--- src/rtl/mips_mem_arbiter_pkg.sv ---
// Shared definitions for the MIPS memory arbiter: FSM state encoding and
// the fixed requester index assignment.
package mem_arb_pkg;

  typedef enum logic [1:0] {
    ST_IDLE  = 2'd0,
    ST_CMD   = 2'd1,
    ST_WDATA = 2'd2,
    ST_RDATA = 2'd3
  } arb_state_e;

  localparam int REQ_ICACHE = 0;
  localparam int REQ_DCACHE = 1;
  localparam int REQ_GP     = 2;

endpackage

--- src/rtl/mips_mem_arbiter_pick.sv ---
// Combinational round-robin selector: finds the first set request bit,
// scanning upward from ptr_i with wrap-around.
module rr_priority_pick #(
  parameter int NUM_REQ = 3,
  parameter int IDX_W   = (NUM_REQ > 1) ? $clog2(NUM_REQ) : 1
) (
  input  logic [NUM_REQ-1:0] req_i,
  input  logic [IDX_W-1:0]   ptr_i,
  output logic [NUM_REQ-1:0] gnt_onehot_o,
  output logic [IDX_W-1:0]   gnt_idx_o,
  output logic               any_o
);

  logic             found;
  logic [IDX_W-1:0] cand;

  always_comb begin
    found        = 1'b0;
    cand         = '0;
    gnt_onehot_o = '0;
    gnt_idx_o    = '0;
    for (int i = 0; i < NUM_REQ; i++) begin
      cand = IDX_W'((int'(ptr_i) + i) % NUM_REQ);
      if (!found && req_i[cand]) begin
        found              = 1'b1;
        gnt_idx_o          = cand;
        gnt_onehot_o[cand] = 1'b1;
      end
    end
    any_o = found;
  end

endmodule

--- src/rtl/mips_mem_arbiter.sv ---
// Round-robin arbiter sharing one burst memory port between the icache,
// dcache and graphics processor; grant is held for the whole burst.
module mips_mem_arbiter
  import mem_arb_pkg::*;
#(
  parameter int NUM_REQ   = 3,
  parameter int ADDR_W    = 32,
  parameter int DATA_W    = 32,
  parameter int BURST_LEN = 4
) (
  input  logic                      clk,
  input  logic                      rst,
  input  logic [NUM_REQ-1:0]        req_valid,
  input  logic [NUM_REQ-1:0]        req_we,
  input  logic [NUM_REQ*ADDR_W-1:0] req_addr,
  output logic [NUM_REQ-1:0]        req_ready,
  input  logic [NUM_REQ*DATA_W-1:0] req_wdata,
  output logic [NUM_REQ-1:0]        req_wdata_ready,
  output logic [DATA_W-1:0]         req_rdata,
  output logic [NUM_REQ-1:0]        req_rdata_valid,
  output logic                      mem_cmd_valid,
  input  logic                      mem_cmd_ready,
  output logic                      mem_cmd_we,
  output logic [ADDR_W-1:0]         mem_cmd_addr,
  output logic [DATA_W-1:0]         mem_wdata,
  output logic                      mem_wdata_valid,
  input  logic                      mem_wdata_ready,
  input  logic [DATA_W-1:0]         mem_rdata,
  input  logic                      mem_rdata_valid,
  output logic                      busy
);

  localparam int IDX_W = (NUM_REQ > 1) ? $clog2(NUM_REQ) : 1;
  localparam int CNT_W = $clog2(BURST_LEN);

  arb_state_e          state_q;
  logic [IDX_W-1:0]    grant_q;
  logic [IDX_W-1:0]    rr_ptr_q;
  logic [IDX_W-1:0]    rr_ptr_d;
  logic [CNT_W-1:0]    beat_cnt_q;
  logic [CNT_W-1:0]    beat_cnt_d;
  logic [ADDR_W-1:0]   addr_q;
  logic                we_q;
  logic [NUM_REQ-1:0]  req_ready_q;
  logic [DATA_W-1:0]   rdata_q;
  logic [NUM_REQ-1:0]  rvalid_q;

  logic [NUM_REQ-1:0]  pick_onehot;
  logic [IDX_W-1:0]    pick_idx;
  logic                pick_any;
  logic [NUM_REQ-1:0]  grant_onehot;
  logic                last_beat;
  logic                in_wdata;

  rr_priority_pick #(
    .NUM_REQ (NUM_REQ),
    .IDX_W   (IDX_W)
  ) u_pick (
    .req_i        (req_valid),
    .ptr_i        (rr_ptr_q),
    .gnt_onehot_o (pick_onehot),
    .gnt_idx_o    (pick_idx),
    .any_o        (pick_any)
  );

  assign grant_onehot = NUM_REQ'(1) << grant_q;
  assign beat_cnt_d   = beat_cnt_q + CNT_W'(1);
  assign last_beat    = (beat_cnt_q == CNT_W'(BURST_LEN - 1));
  assign rr_ptr_d     = (grant_q == IDX_W'(NUM_REQ - 1)) ? '0 : grant_q + IDX_W'(1);

  // Requester inputs are sampled only in IDLE; afterwards the latched
  // grant/addr/we drive the burst until its last beat.
  always_ff @(posedge clk or negedge rst) begin
    if (!rst) begin
      state_q     <= ST_IDLE;
      grant_q     <= '0;
      rr_ptr_q    <= '0;
      beat_cnt_q  <= '0;
      addr_q      <= '0;
      we_q        <= 1'b0;
      req_ready_q <= '0;
      rdata_q     <= '0;
      rvalid_q    <= '0;
    end else begin
      req_ready_q <= '0;
      rvalid_q    <= '0;
      case (state_q)
        ST_IDLE: begin
          if (pick_any) begin
            grant_q     <= pick_idx;
            addr_q      <= req_addr[int'(pick_idx)*ADDR_W +: ADDR_W];
            we_q        <= req_we[pick_idx];
            req_ready_q <= pick_onehot;
            state_q     <= ST_CMD;
          end
        end
        ST_CMD: begin
          if (mem_cmd_ready) begin
            beat_cnt_q <= '0;
            state_q    <= we_q ? ST_WDATA : ST_RDATA;
          end
        end
        ST_WDATA: begin
          if (mem_wdata_ready) begin
            beat_cnt_q <= beat_cnt_d;
            if (last_beat) begin
              state_q  <= ST_IDLE;
              rr_ptr_q <= rr_ptr_d;
            end
          end
        end
        ST_RDATA: begin
          if (mem_rdata_valid) begin
            rdata_q    <= mem_rdata;
            rvalid_q   <= grant_onehot;
            beat_cnt_q <= beat_cnt_d;
            if (last_beat) begin
              state_q  <= ST_IDLE;
              rr_ptr_q <= rr_ptr_d;
            end
          end
        end
        default: state_q <= ST_IDLE;
      endcase
    end
  end

  // Write beats pass straight through so the controller's ready throttles
  // the granted requester in the same cycle.
  assign in_wdata        = (state_q == ST_WDATA);
  assign mem_wdata_valid = in_wdata;
  assign mem_wdata       = in_wdata ? req_wdata[int'(grant_q)*DATA_W +: DATA_W] : '0;
  assign req_wdata_ready = (in_wdata && mem_wdata_ready) ? grant_onehot : '0;

  assign mem_cmd_valid   = (state_q == ST_CMD);
  assign mem_cmd_addr    = addr_q;
  assign mem_cmd_we      = we_q;
  assign busy            = (state_q != ST_IDLE);
  assign req_ready       = req_ready_q;
  assign req_rdata       = rdata_q;
  assign req_rdata_valid = rvalid_q;

endmodule
--- config.mk ---
export PLATFORM = ihp-sg13g2
export DESIGN_NAME = mips_mem_arbiter
export DESIGN_NICKNAME = d
export VERILOG_FILES = /design/src/rtl/mips_mem_arbiter_pkg.sv /design/src/rtl/mips_mem_arbiter_pick.sv /design/src/rtl/mips_mem_arbiter.sv
export SDC_FILE = /design/constraint.sdc
export NUM_CORES = 1
export LEC_CHECK = 0
export ABC_AREA = 1
export BUFFER_PORTS_ARGS = -buffer_cell sg13g2_buf_2
export CAP_MARGIN = 20
export CORE_MARGIN = 25
export CORE_UTILIZATION = 32
export CTS_BUF_LIST = sg13g2_buf_8
export DETAILED_ROUTE_END_ITERATION = 10
export SYNTH_ARGS = -nofsm -noshare
export SYNTH_HDL_FRONTEND = slang
export SYNTH_SLANG_ARGS = --single-unit
--- constraint.sdc ---
create_clock -name clk -period 2.4 [get_ports clk]
set_input_delay 0.24 -clock clk [delete_from_list [all_inputs] [get_ports clk]]
set_output_delay 0.24 -clock clk [all_outputs]
set_load 0.05 [all_outputs]
Word-level counts from Yosys, hierarchy flattened
Index checks and enable logic that the tools add are counted.
{"block": "totals", "out_inout_bits": 109, "inputBits": 235, "word_cells": 99, "ff_bits": 79}
{"block": "classes", "addsub": 4, "shifts": 3, "eq_ne": 9, "n_bitwise": 2, "div_mod_pow": 3, "order_cmp": 7, "mux": 45, "reduce_logical": 17}
{"op": "$shiftx A96 B8 Y32", "n": 2}
{"op": "$mod A32 B3 Y32 const B", "n": 2}
{"op": "$mod A3 B3 Y32 const B", "n": 1}
{"op": "$mux W32", "n": 1}
{"op": "$mux W2", "n": 15}
{"op": "$mux W3", "n": 8}
{"op": "$lt A2 B3 Y1 const B", "n": 4}
{"op": "$mux W1", "n": 11}
{"op": "$bmux W1 S2", "n": 4}
{"op": "$eq A2 B2 Y1 const B", "n": 4}
{"op": "$pmux W2 S4", "n": 1}
{"op": "$reduce_and A4 Y1", "n": 2}
{"op": "$demux W1 S2", "n": 3}
{"op": "$ge A2 B1 Y1 const B", "n": 3}
{"op": "$logic_and A1 B1 Y1", "n": 6}
{"op": "$ne A2 B2 Y1 const B", "n": 3}
{"op": "$or A3 B3 Y3", "n": 2}
{"op": "$pmux W2 S3", "n": 1}
{"op": "$add A2 B1 Y2 const B", "n": 2}
{"op": "$pmux W2 S2", "n": 1}
{"op": "$reduce_and A2 Y1", "n": 2}
{"op": "$reduce_bool A2 Y1", "n": 2}
{"op": "$add A2 B1 Y3 const B", "n": 1}
{"op": "$add A2 B2 Y3 const B", "n": 1}
{"op": "other kinds (7)", "n": 8}

Logic depth before layout (Yosys ltp)
Gate-level depths: netlist (run 1).
{"block": "depth", "depth_word": 12, "depth_mapped": 14, "mapped_depth_nobuf": 13}

Hierarchy
Synthesis (run 1) repeated with hierarchy kept, for this count alone.
{"block": "unflattened", "cells_unflattened": 565, "area_unflattened_um2": 9096.0}
{"module": "mips_mem_arbiter", "seq_area_each_um2": 3870.1, "cells_per_inst": 520, "area_per_inst_um2": 8738.6, "n_inst": 1}
{"module": "rr_priority_pick", "seq_area_each_um2": 0.0, "cells_per_inst": 45, "area_per_inst_um2": 357.4, "n_inst": 1}

Worst setup path before layout (run 1)
No wires, ideal clock.
{"block": "synth_timing", "path_kind": "reg2out", "from": "register state_q[1]", "to": "output port mem_wdata[20]", "stages_incl_launch_ff": 7, "arrival_ns": 1.337, "n_path_buf": 2, "slack_ns": 0.823, "t_required_ns": 2.160, "path_cell_list": "dfrbpq_1 buf_2 inv_1 nor2_1 inv_1 buf_1 a21oi_1"}
{"block": "synth_between", "elab_chain_cells": 2}
{"item": "from (decl)", "line": "mips_mem_arbiter.sv:36", "text": "arb_state_e state_q;"}
{"item": "from (signal assigned)", "line": "mips_mem_arbiter.sv:100", "text": "state_q <= we_q ? ST_WDATA : ST_RDATA;"}
{"item": "$eq A2 B2 Y1", "line": "mips_mem_arbiter.sv:130", "text": "assign in_wdata = (state_q == ST_WDATA);"}
{"item": "named net mem_wdata_valid", "line": "mips_mem_arbiter.sv:26", "text": "output logic mem_wdata_valid,"}
{"item": "$mux W32", "line": "mips_mem_arbiter.sv:132", "text": "assign mem_wdata = in_wdata ? req_wdata[int'(grant_q)*DATA_W +: DATA_W] : '0;"}
{"item": "to (decl)", "line": "mips_mem_arbiter.sv:25", "text": "output logic [DATA_W-1:0] mem_wdata,"}
The timed path passes the listed nets, and every way through them passes these cells.

Worst setup path after layout (run 1)
{"block": "layout_timing", "from": "register state_q[1]", "to": "output port mem_wdata[8]"}
{"block": "layout_between", "elab_chain_cells": 2}
{"item": "$eq A2 B2 Y1", "line": "mips_mem_arbiter.sv:130"}
{"item": "$mux W32", "line": "mips_mem_arbiter.sv:132"}
No other way between the ends.

==> results of run 1 <==
[registers in the layout, indices dropped and copies added, names as in the netlist]
| register | cells |
|---|---|
| mem_cmd_we | 1 |
| req_rdata | 32 |
| grant_q | 2 |
| req_rdata_valid | 3 |
| rr_ptr_q | 2 |
| state_q | 2 |
| beat_cnt_q | 2 |
| req_ready | 3 |
| mem_cmd_addr | 32 |
[how the worst min path moves through the flow]
stage | endpoint | cells past startpoint
floorplan | beat_cnt_q[1] | 2
global placement | beat_cnt_q[1] | 2
detailed placement | mem_cmd_addr[28] | 2
CTS | req_rdata[15] | 2
global route | req_rdata[21] | 2
finish | req_rdata[21] | 2
[area by class of cell]
type	count	area (sq um)	share of cell area, %
Clock buffer	17	401	3.25
Clock inverter	1	5.44	0.0442
Inverter	48	272	2.21
Multi-Input combinational cell	411	4190	34.0
Sequential cell	79	3870	31.4
Timing Repair Buffer	407	3580	29.1
[cells in the mapped netlist, drive strengths merged]
cell type  number  area, sq um
inv            48          272
a221oi         11          160
dfrbpq         79         3870
buf            40          508
nand2          58          497
a21o            1         12.7
nor2b          33          307
o21ai           4         36.3
a21oi          77          704
mux2           32          581
nand3          48          435
xnor2           1         14.5
nand3b         21          267
a22oi          23          250
nand2b         22          254
nand4           1         10.9
nor2           79          664
[worst max-delay path: stages, from the launching register on]
cell	delay, ns
dfrbpq_1	0.24
inv_1	0.05
nor2_1	0.18
inv_1	0.19
buf_1	0.18
buf_1	0.18
nor2_1	0.09
buf_2	0.16
[power by group through the flow]
stage	Combinational [mW]	Sequential, mW	Clock, mW
after CTS	4.19	2.85	0.881
after global placement	4.16	2.85	0
final	4.17	2.85	0.858
after global routing	4.49	2.89	0.925
after detailed placement	4.18	2.86	0
after floorplan	2.22	3.70	0
[cell families (layout without fill, tap and decap cells)]
group / count (synthesis) / count (layout) / synth area share, %
compound gates: 116 / 116 / 13.1
xor+xnor: 1 / 1 / 0.164
buf+inv: 88 / 473 / 8.82
flops: 79 / 79 / 43.8
mux: 32 / 32 / 6.57
simple gates: 262 / 262 / 27.5
[cells in the final DEF (no fill, tap or decap), types with 31 or more instances in the layout]
cell / count
mux2_1: 32
buf_2: 346
a21oi_1: 76
nor2b_1: 31
nor2_1: 54
dfrbpq_1: 79
nand3_1: 48
nand2_1: 37
buf_1: 61
inv_1: 45
[metal layers]
layer | wire length [microns] | vias up | track usage, %
Metal4 | 414 | 0 | 0
Metal1 | - | 2773 | -
Metal2 | 15800 | 2397 | 19.6
Metal5 | 0 | - | 0
Metal3 | 14100 | 71 | 14.1
[metrics by stage]
step           cell area [sq um]  setup slack [ns]  util, %  cells
4_1_cts                    12300             0.627     45.8    963
3_5_place_dp               11900             0.727     44.3    945
5_1_grt                    12300             0.509     45.8    963
3_3_place_gp               11900             0.734     44.3    945
2_1_floorplan               8840             0.823        -    578
6_report                   12300             0.654     45.8    963
==> impl_results.md, run 1 <==
- Outcome: complete, but fails checks
- Failing checks: fanout limit
- Initial core utilization: 32.9%
- R2R cell count: 11
- CP Class: flop to primary output
- Reg clk slew, reported paths: 0.03 ns
- Final GP Congestion: 0.586
- Die W: 216 microns
- Max-fanout violation count: 1
- Min-Delay Startpoint: mem_rdata[21]
- Critical path destination: mem_wdata[8]
- Synthesized flop and latch total: between 70 and 80
- Peak VDD IR: 6.01 mV
- Largest net degree at the start of global routing: 17
- CP Max Fanout: 8
- Final hold slack: 0.197 ns
- Fmax: around 570 MHz
- Remaining DRCs: 0
- Final Max Tran Viols: 0
- Pre-antenna DRT Iters: 4
- # clock sinks: 79
- Initial antenna violation count: 0
- Setup Fix Bufs, Post-CTS: 0
- Fillcell total: approximately 1700
- Hpwl dp: roughly 26 mm
- Final period utilization: around 73%
- Least-Margin Pin Slew: roughly 0.28 ns
- CTS tree: built
- Clk_skew: 0.00612 ns
- Mapped Area: 8840 sq um
- Required time worst endpoint: between 2 and 2.5 ns
- Reg power frac: 36.2%
- Fraction of layout instances using a drive strength above 1: 44.2%
- R2R setup slack: 0.75 ns
- WL per Instance: 31.5 microns
- N_taps: 0
- H-tree depth: 4
- Post-detailed-routing wire length: between 30 and 40 mm
- Clock Path Buffers: 2
- Sw power: around 3.4 mW
- Tot GR Track Use: 8.31%
- Rel. slew slack: between 80% and 90%
- Syn avg cell area: 15.3 sq um
- Die Span Y: about 220 microns
- Syn. warnings: 1
- Iteration-0 DRC Markers: 230
- Site row count: 43
- Pleak: ~1000 nW
- Power, Total: ~8 mW
- Vias: ~5200
- Synthesis-to-layout area growth: 39.4%
- Vias per cell: roughly 5.4
- Antenna Cells: 0
- Logic gate share of total power: between 50% and 60%
- Core ar.: ~27000 sq um
- Final setup vio count: 0
- Post-Syn Instances: slightly below 600
- PostCTS Resize Cnt: 0
- # IOs: approximately 340
- CP Launch Point: state_q[1]
- Post-synth cell types: 28
- Syn nets: about 810
- Vias in the first global route: approximately 5600
- Root Buffer: buf_8
- RSZ-0062 raised after global routing: no
- Startpoint types: flop
- Final #Nets: 1199
- Period minus WS final: between 1.5 and 2 ns
- Antenna-violating nets left: 0
- Hold-fix buffers at CTS: 0
- Worst reg2reg path startpoint: rr_ptr_q[1]
- Clock power frac: a little over a tenth
- Final Hold Fails: 0
- Pwr/cell area: between 600 and 700 nW/um^2
- Port Buffers: 343
- DIE AREA: 46800 sq um
- Max Cap Viol: 0
- R2R Path End: mem_cmd_addr[14]
- Setup_tns: 0 ns
- Arr. time, crit path: around 1.5 ns
- Crit end category: primary output
- Sequential-to-total area share from yosys stat: between 40% and 50%
- Insertion delay to the later sink of the worst-skew pair: approximately 0.23 ns
- First-pass GRT wire length: 43.3 mm
- GRT overflow: 0
- Tightest Hold Check Type: primary input to flop
- Sw frac: roughly 43%
- Internal Power: roughly 4.5 mW
- TritonCTS buffer count: 17
(Power assumes the default switching activity.)
==> run 2: changes to the inputs <==
==> constraint.sdc (replaced) <==
create_clock -name clk -period 1.78 [get_ports clk]
set_input_delay 0.178 -clock clk [delete_from_list [all_inputs] [get_ports clk]]
set_output_delay 0.178 -clock clk [all_outputs]
set_load 0.05 [all_outputs]
==> run 2 against run 1 <==
  * The flow still finishes with violations (fanout limit)
  * First-iteration DRC count shrank 4.3%
  * Sequential share of layout area decreased by 0.16 points
  * Flip-flop and latch count did not move
  * Critical path depth down 1
  * Combinational power rose by 35%
  * Die area did not move
==> impl_results.md, run 2 (synthesis gave the netlist of run 1 again) <==
- Tightest Hold Check Type: primary input to flop
- R2R setup slack: 0.26 ns (-0.49 ns)
- Synthesis-to-layout area growth: 40.1%
- Setup_tns: 0 ns (unchanged)
- GRT overflow: 0 (unchanged)
- Die W: 216 microns (unchanged)
- Fraction of layout instances using a drive strength above 1: 44.5% (+0.24 points)
- Pre-antenna DRT Iters: 4 (unchanged)
- CTS tree: built
- R2R cell count: 14 (+3)
- Vias per cell: 5.40 (-0.87%)
- RSZ-0062 raised after global routing: no
- Metal4 wire len: 241 microns (-42%)
- DRT Metal2 WL: 16.0 mm (+0.95%)
- Reg clk slew, reported paths: 0.03 ns (about the same)
- Remaining DRCs: 0 (unchanged)
- Tot GR Track Use: 8.21% (-0.10 points)
- Clock Path Buffers: 2 (unchanged)
- PostCTS Resize Cnt: 0 (unchanged)
- CP Class: flop to primary output
- Final period utilization: 91.9%
- Core ar.: 26900 sq um (unchanged)
- Final #Nets: 1205 (+0.50%)
- # clock sinks: 79 (unchanged)
- Failing checks: fanout limit
- # IOs: 344 (unchanged)
- Hold-fix buffers at CTS: 0 (unchanged)
- Worst reg2reg path startpoint: rr_ptr_q[1]
- Rel. slew slack: 88.1% (-0.61 points)
- Iteration-0 DRC Markers: 220 (-4.3%)
- Root Buffer: buf_8
- Initial core utilization: 32.9% (unchanged)
- Antenna-violating nets left: 0 (unchanged)
- Antenna Cells: 0 (unchanged)
- Logic gate share of total power: 53.1% (+0.2 points)
- Insertion delay to the later sink of the worst-skew pair: 0.22 ns (about the same)
- Pleak: 971 nW (-0.95%)
- Outcome: complete, but fails checks
- Vias: 5228 (-0.25%)
- Fmax: slightly above 600 MHz
- Vias in the first global route: 5593 (-0.11%)
- R2R Path End: mem_cmd_we
- Least-Margin Pin Slew: 0.297 ns (+0.0153 ns)
- Required time worst endpoint: 1.60 ns (-0.56 ns)
- DIE AREA: 46800 sq um (unchanged)
- CP Launch Point: grant_q[1]
- Largest net degree at the start of global routing: 17 (unchanged)
- Final core utilization: 46.0% (+0.24 points)
- Arr. time, crit path: 1.46 ns (-0.05 ns)
- H-tree depth: 4 (unchanged)
- Crit end category: primary output
- Pwr/cell area: 857 nW/um^2 (+34%)
- Critical path destination: mem_wdata[14]
- Port Buffers: 343 (unchanged)
- Site row count: 43 (unchanged)
- Most common cell after layout, fill and taps aside: buf_2
- Max Cap Viol: 0 (unchanged)
- Initial antenna violation count: 0 (unchanged)
- Reg power frac: 36.1% (about the same)
- Hpwl dp: 26.2 mm (about the same)
- First-pass GRT wire length: 42.6 mm (-1.5%)
- N_taps: 0 (unchanged)
- WL per Instance: 31.1 microns (-1.4%)
- Clock power frac: 10.8% (about the same)
- Final GP Congestion: 0.590 (+0.67%)
- Final setup vio count: 0 (unchanged)
- Setup Fix Bufs, Post-CTS: 0 (unchanged)
- Metal3 WL post-DR: 13.9 mm (-1.5%)
- Max-fanout violation count: 1 (unchanged)
- Startpoint types: flop
- Peak VDD IR: 11.2 mV (+86%)
- Period minus WS final: around 1.6 ns
- Sw frac: 42.6% (-0.26 points)
- Clk_skew: 0.00224 ns (-0.00388 ns)
- Final Max Tran Viols: 0 (unchanged)
- TritonCTS buffer count: 17 (unchanged)
- Post-detailed-routing wire length: 30.1 mm (-0.76%)
- Internal Power: 6.09 mW (+36%)
- CP Max Fanout: 8 (unchanged)
- Sw power: 4.52 mW (+34%)
- Commonest non-fill, non-tap cells in the layout: buf_2 (349), dfrbpq_1 (79), a21oi_1 (76)
- Final Hold Fails: 0 (unchanged)
- Die Span Y: 216 microns (unchanged)
run 2: cell count changes in the layout (fill, tap and decap cells not counted), sizes merged:
cell  change
buf       +6
run 2: worst min path at each step:
stage | start | to | slack [ns] | depth (start not counted)
global placement | beat_cnt_q[1] | beat_cnt_q[1] | 0.29 | 2
global route | mem_rdata[26] | req_rdata[26] | 0.12 | 2
floorplan | beat_cnt_q[1] | beat_cnt_q[1] | 0.27 | 2
CTS | mem_rdata[21] | req_rdata[21] | 0.12 | 2
finish | mem_rdata[15] | req_rdata[15] | 0.14 | 2
detailed placement | beat_cnt_q[1] | beat_cnt_q[1] | 0.29 | 2
run 2: critical path, stage by stage, from the launching register on:
cell and delay, ns:
dfrbpq_1 0.22, nor2_1 0.25, buf_2 0.21, buf_1 0.19, a221oi_1 0.12, nor2_1 0.08
buf_2 0.16
run 2: per-layer routing:
metal | share of wire [%] | global-route usage, %
Metal4 | 0.80 | 0
Metal2 | 53 | 19.4
Metal5 | 0 | 0
Metal3 | 46 | 14.0
run 2: power by group through the flow:
stage,Sequential [mW],Combinational (mW),Clock [mW]
global route,3.91,6.05,1.22
detailed placement,3.86,5.67,0
floorplan,4.99,2.99,0
global placement,3.85,5.64,0
CTS,3.85,5.68,1.17
finish,3.84,5.64,1.14
run 2: area by class of cell:
class / count / area (sq um)
multi-input combinational: 411 / 4190
inverter: 48 / 272
fill: 1717 / 14500
clock buffer: 17 / 401
clock inverter: 1 / 5.44
timing repair buffer: 413 / 3650
sequential: 79 / 3870
run 2: metrics by stage:
step                cells  hold WS, ns  worst slack [ns]  area [sq um]  power, mW
global placement      950        0.289             0.278         12000       9.49
finish                969        0.142             0.145         12400       10.6
floorplan             578        0.271             0.265          8840       7.98
global route          969        0.116         0.0000764         12400       11.2
detailed placement    951        0.295             0.257         12000       9.53
CTS                   969        0.122             0.122         12400       10.7
==> run 3: changes to the inputs <==
==> constraint.sdc (replaced) <==
create_clock -name clk -period 1.63 [get_ports clk]
set_input_delay 0.163 -clock clk [delete_from_list [all_inputs] [get_ports clk]]
set_output_delay 0.163 -clock clk [all_outputs]
set_load 0.05 [all_outputs]
==> run 3 against run 2 <==
  * Worst hold slack worse by 0.014 ns
  * Setup slack better by 0.0094 ns
  * The run still ends with fanout limit unresolved
  * Sequential power is 9.4% higher
  * Highest routed layer unchanged
  * Critical endpoint is now mem_cmd_addr[26]
==> impl_results.md, run 3 (synthesis gave the netlist of run 1 again) <==
- Core ar.: 26900 sq um (unchanged)
- Initial antenna violation count: 0 (unchanged)
- Crit end category: flop
- GRT overflow: 0 (unchanged)
- Worst reg2reg path startpoint: rr_ptr_q[1]
- CP Class: flop to flop
- Die W: 216 microns (unchanged)
- Reg power frac: 35.4% (-0.7 points)
- Non-Filler Instances: 982 (+1.3%)
- # clock sinks: 79 (unchanged)
- Crit-path cells: nand2_2 > nand2_2 > nor2_1 > nor2_2 > nand2_1 > nor2b_2 > nand2_1 > nand2_2 > buf_1 > buf_2 > a21oi_1 > a21oi_1
- Startpoint types: flop
- Antenna Cells: 0 (unchanged)
- Pleak: 967 nW (-0.41%)
- Top sig layer: Metal4
- R2R Path End: mem_cmd_addr[26]
- Die Span Y: 216 microns (unchanged)
- Port Buffers: 343 (unchanged)
- Largest net degree at the start of global routing: 17 (unchanged)
- Metal3 WL post-DR: 14.1 mm (+1.5%)
- Reg clk slew, reported paths: 0.03 ns (about the same)
- Max-fanout violation count: 1 (unchanged)
- TritonCTS buffer count: 17 (unchanged)
- Clock Path Buffers: 2 (unchanged)
- CP Max Fanout: 7 (-1)
- Design area: 12600 sq um (+1.9%)
- Internal Power: 6.85 mW (+12%)
- Pre-antenna DRT Iters: 5 (+1)
- Min-Delay Startpoint: mem_rdata[16]
- WL per Instance: 30.9 microns (-0.48%)
- Required time worst endpoint: 1.72 ns (+0.12 ns)
- First-pass GRT wire length: 43.6 mm (+2.4%)
- Least-Margin Pin Slew: 0.244 ns (-0.0536 ns)
- Clock power frac: 10.7% (about the same)
- N_taps: 0 (unchanged)
- RSZ-0062 raised after global routing: no
- Slowest cell on the critical path: dfrbpq_1
- Metal4 wire len: 528 microns (+120%)
- H-tree depth: 4 (unchanged)
- Hpwl dp: 26.3 mm (+0.43%)
- Hold Path Depth: 2 (unchanged)
- Pwr/cell area: 940 nW/um^2 (+9.6%)
- Tightest Hold Check Type: primary input to flop
- Logic gate share of total power: 53.9% (+0.8 points)
- Final #Nets: 1218 (+1.1%)
- Tot GR Track Use: 8.37% (+0.15 points)
- Final Hold Fails: 0 (unchanged)
- Outcome: complete, but fails checks
- Post-detailed-routing wire length: 30.4 mm (+0.85%)
- Antenna-violating nets left: 0 (unchanged)
- CTS tree: built
- Inst Count DP: 963 (+1.3%)
- Failing checks: fanout limit
- Site row count: 43 (unchanged)
- # IOs: 344 (unchanged)
- R2R cell count: 12 (-2)
- Setup_tns: 0 ns (unchanged)
- Fmax: about 680 MHz
- Vias per cell: 5.39 (about the same)
- R2R setup slack: 0.15 ns (-0.11 ns)
- Iteration-0 DRC Markers: 253 (+15%)
- Final Max Tran Viols: 0 (unchanged)
- Rel. slew slack: 90.3% (+2.1 points)
- Root Buffer: buf_8
- Final hold slack: 0.128 ns (-0.0143 ns)
- Cell Area, Placed: 12200 sq um (+1.6%)
- Hold endpoint: req_rdata[16]
- Remaining DRCs: 0 (unchanged)
- Insertion delay to the later sink of the worst-skew pair: 0.23 ns (about the same)
- Vias in the first global route: 5633 (+0.72%)
- CP dominant cell by count: nand2_2
- Commonest non-fill, non-tap cells in the layout: buf_2 (354), dfrbpq_1 (79), a21oi_1 (76)
- Clk_skew: 0.00399 ns (+0.00176 ns)
- Fraction of layout instances using a drive strength above 1: 45.5% (+1.0 points)
- Sw frac: 42.3% (-0.33 points)
- Arr. time, crit path: 1.57 ns (+0.11 ns)
- Synthesis-to-layout area growth: 42.7%
- Final GP Congestion: 0.593 (+0.51%)
- Final setup vio count: 0 (unchanged)
- DIE AREA: 46800 sq um (unchanged)
- Initial core utilization: 32.9% (unchanged)
- Max Cap Viol: 0 (unchanged)
- Peak VDD IR: 18.4 mV (+64%)
- Most common cell after layout, fill and taps aside: buf_2
- Max incr delay on CP: 0.25 ns (about the same)
- Vias: 5296 (+1.3%)
- Sw power: 5.01 mW (+11%)
- Final period utilization: about nine tenths
- DRT Metal2 WL: 15.7 mm (-1.5%)
- Period minus WS final: between 1 and 1.5 ns
[run 3: cell types whose count changed in the layout (fill, tap and decap cells not counted), sizes merged]
cell  before  now
buf      430  443
[run 3: how the worst max path moves through the flow]
stage	end	slack, ns	startpoint	depth (start not counted)
final	mem_cmd_addr[26]	0.15	rr_ptr_q[1]	12
after global routing	mem_cmd_addr[28]	0.02	rr_ptr_q[1]	12
after CTS	mem_wdata[6]	0.08	grant_q[0]	8
after detailed placement	mem_cmd_addr[26]	0.08	rr_ptr_q[1]	12
after global placement	mem_cmd_addr[24]	0.18	rr_ptr_q[1]	10
after floorplan	mem_wdata[20]	0.13	state_q[1]	6
[run 3: area by class of cell]
type	count	area, sq um
inverters	48	272
fillers	1682	14300
flip-flops and latches	79	3870
repair buffers	426	3870
multi-input cells	411	4200
clock buffers	17	401
clock inverters	1	5.44
[run 3: per-layer routing]
| metal | vias up | global-route usage [%] |
|---|---|---|
| Metal2 | 2410 | 19.9 |
| Metal3 | 76 | 14.2 |
| Metal4 | 0 | 0 |
| Metal5 | - | 0 |
| Metal1 | 2810 | - |
[run 3: critical path: cells and delay by family, from the launching register on]
family | cells | cell delay, ns
and+or+nand+nor | 8 | 0.64
buffers and inverters | 2 | 0.29
DFF | 1 | 0.25
AOI/OAI and AO/OA | 2 | 0.18
[run 3: metrics by stage]
step                power, mW  utilization [%]  worst slack [ns]
floorplan                8.72                -             0.130
global placement         10.6             45.2             0.180
detailed placement       10.6             45.2            0.0837
CTS                      11.9             46.7            0.0782
global route             12.5             46.9            0.0182
finish                   11.9             46.9             0.154
[run 3: power by group through the flow]
stage | clock (mW) | combinational (mW) | sequential (mW)
finish | 1.27 | 6.40 | 4.20
global route | 1.38 | 6.86 | 4.28
CTS | 1.31 | 6.40 | 4.21
detailed placement | 0 | 6.39 | 4.22
global placement | 0 | 6.36 | 4.20
floorplan | 0 | 3.27 | 5.45
[run 3: timing repair]
item / in CTS / in global routing
setup buffers: 0 / 1
hold buffers: 0 / 0
resized for setup: 0 / 8
setup endpoints to repair: 0 / 24
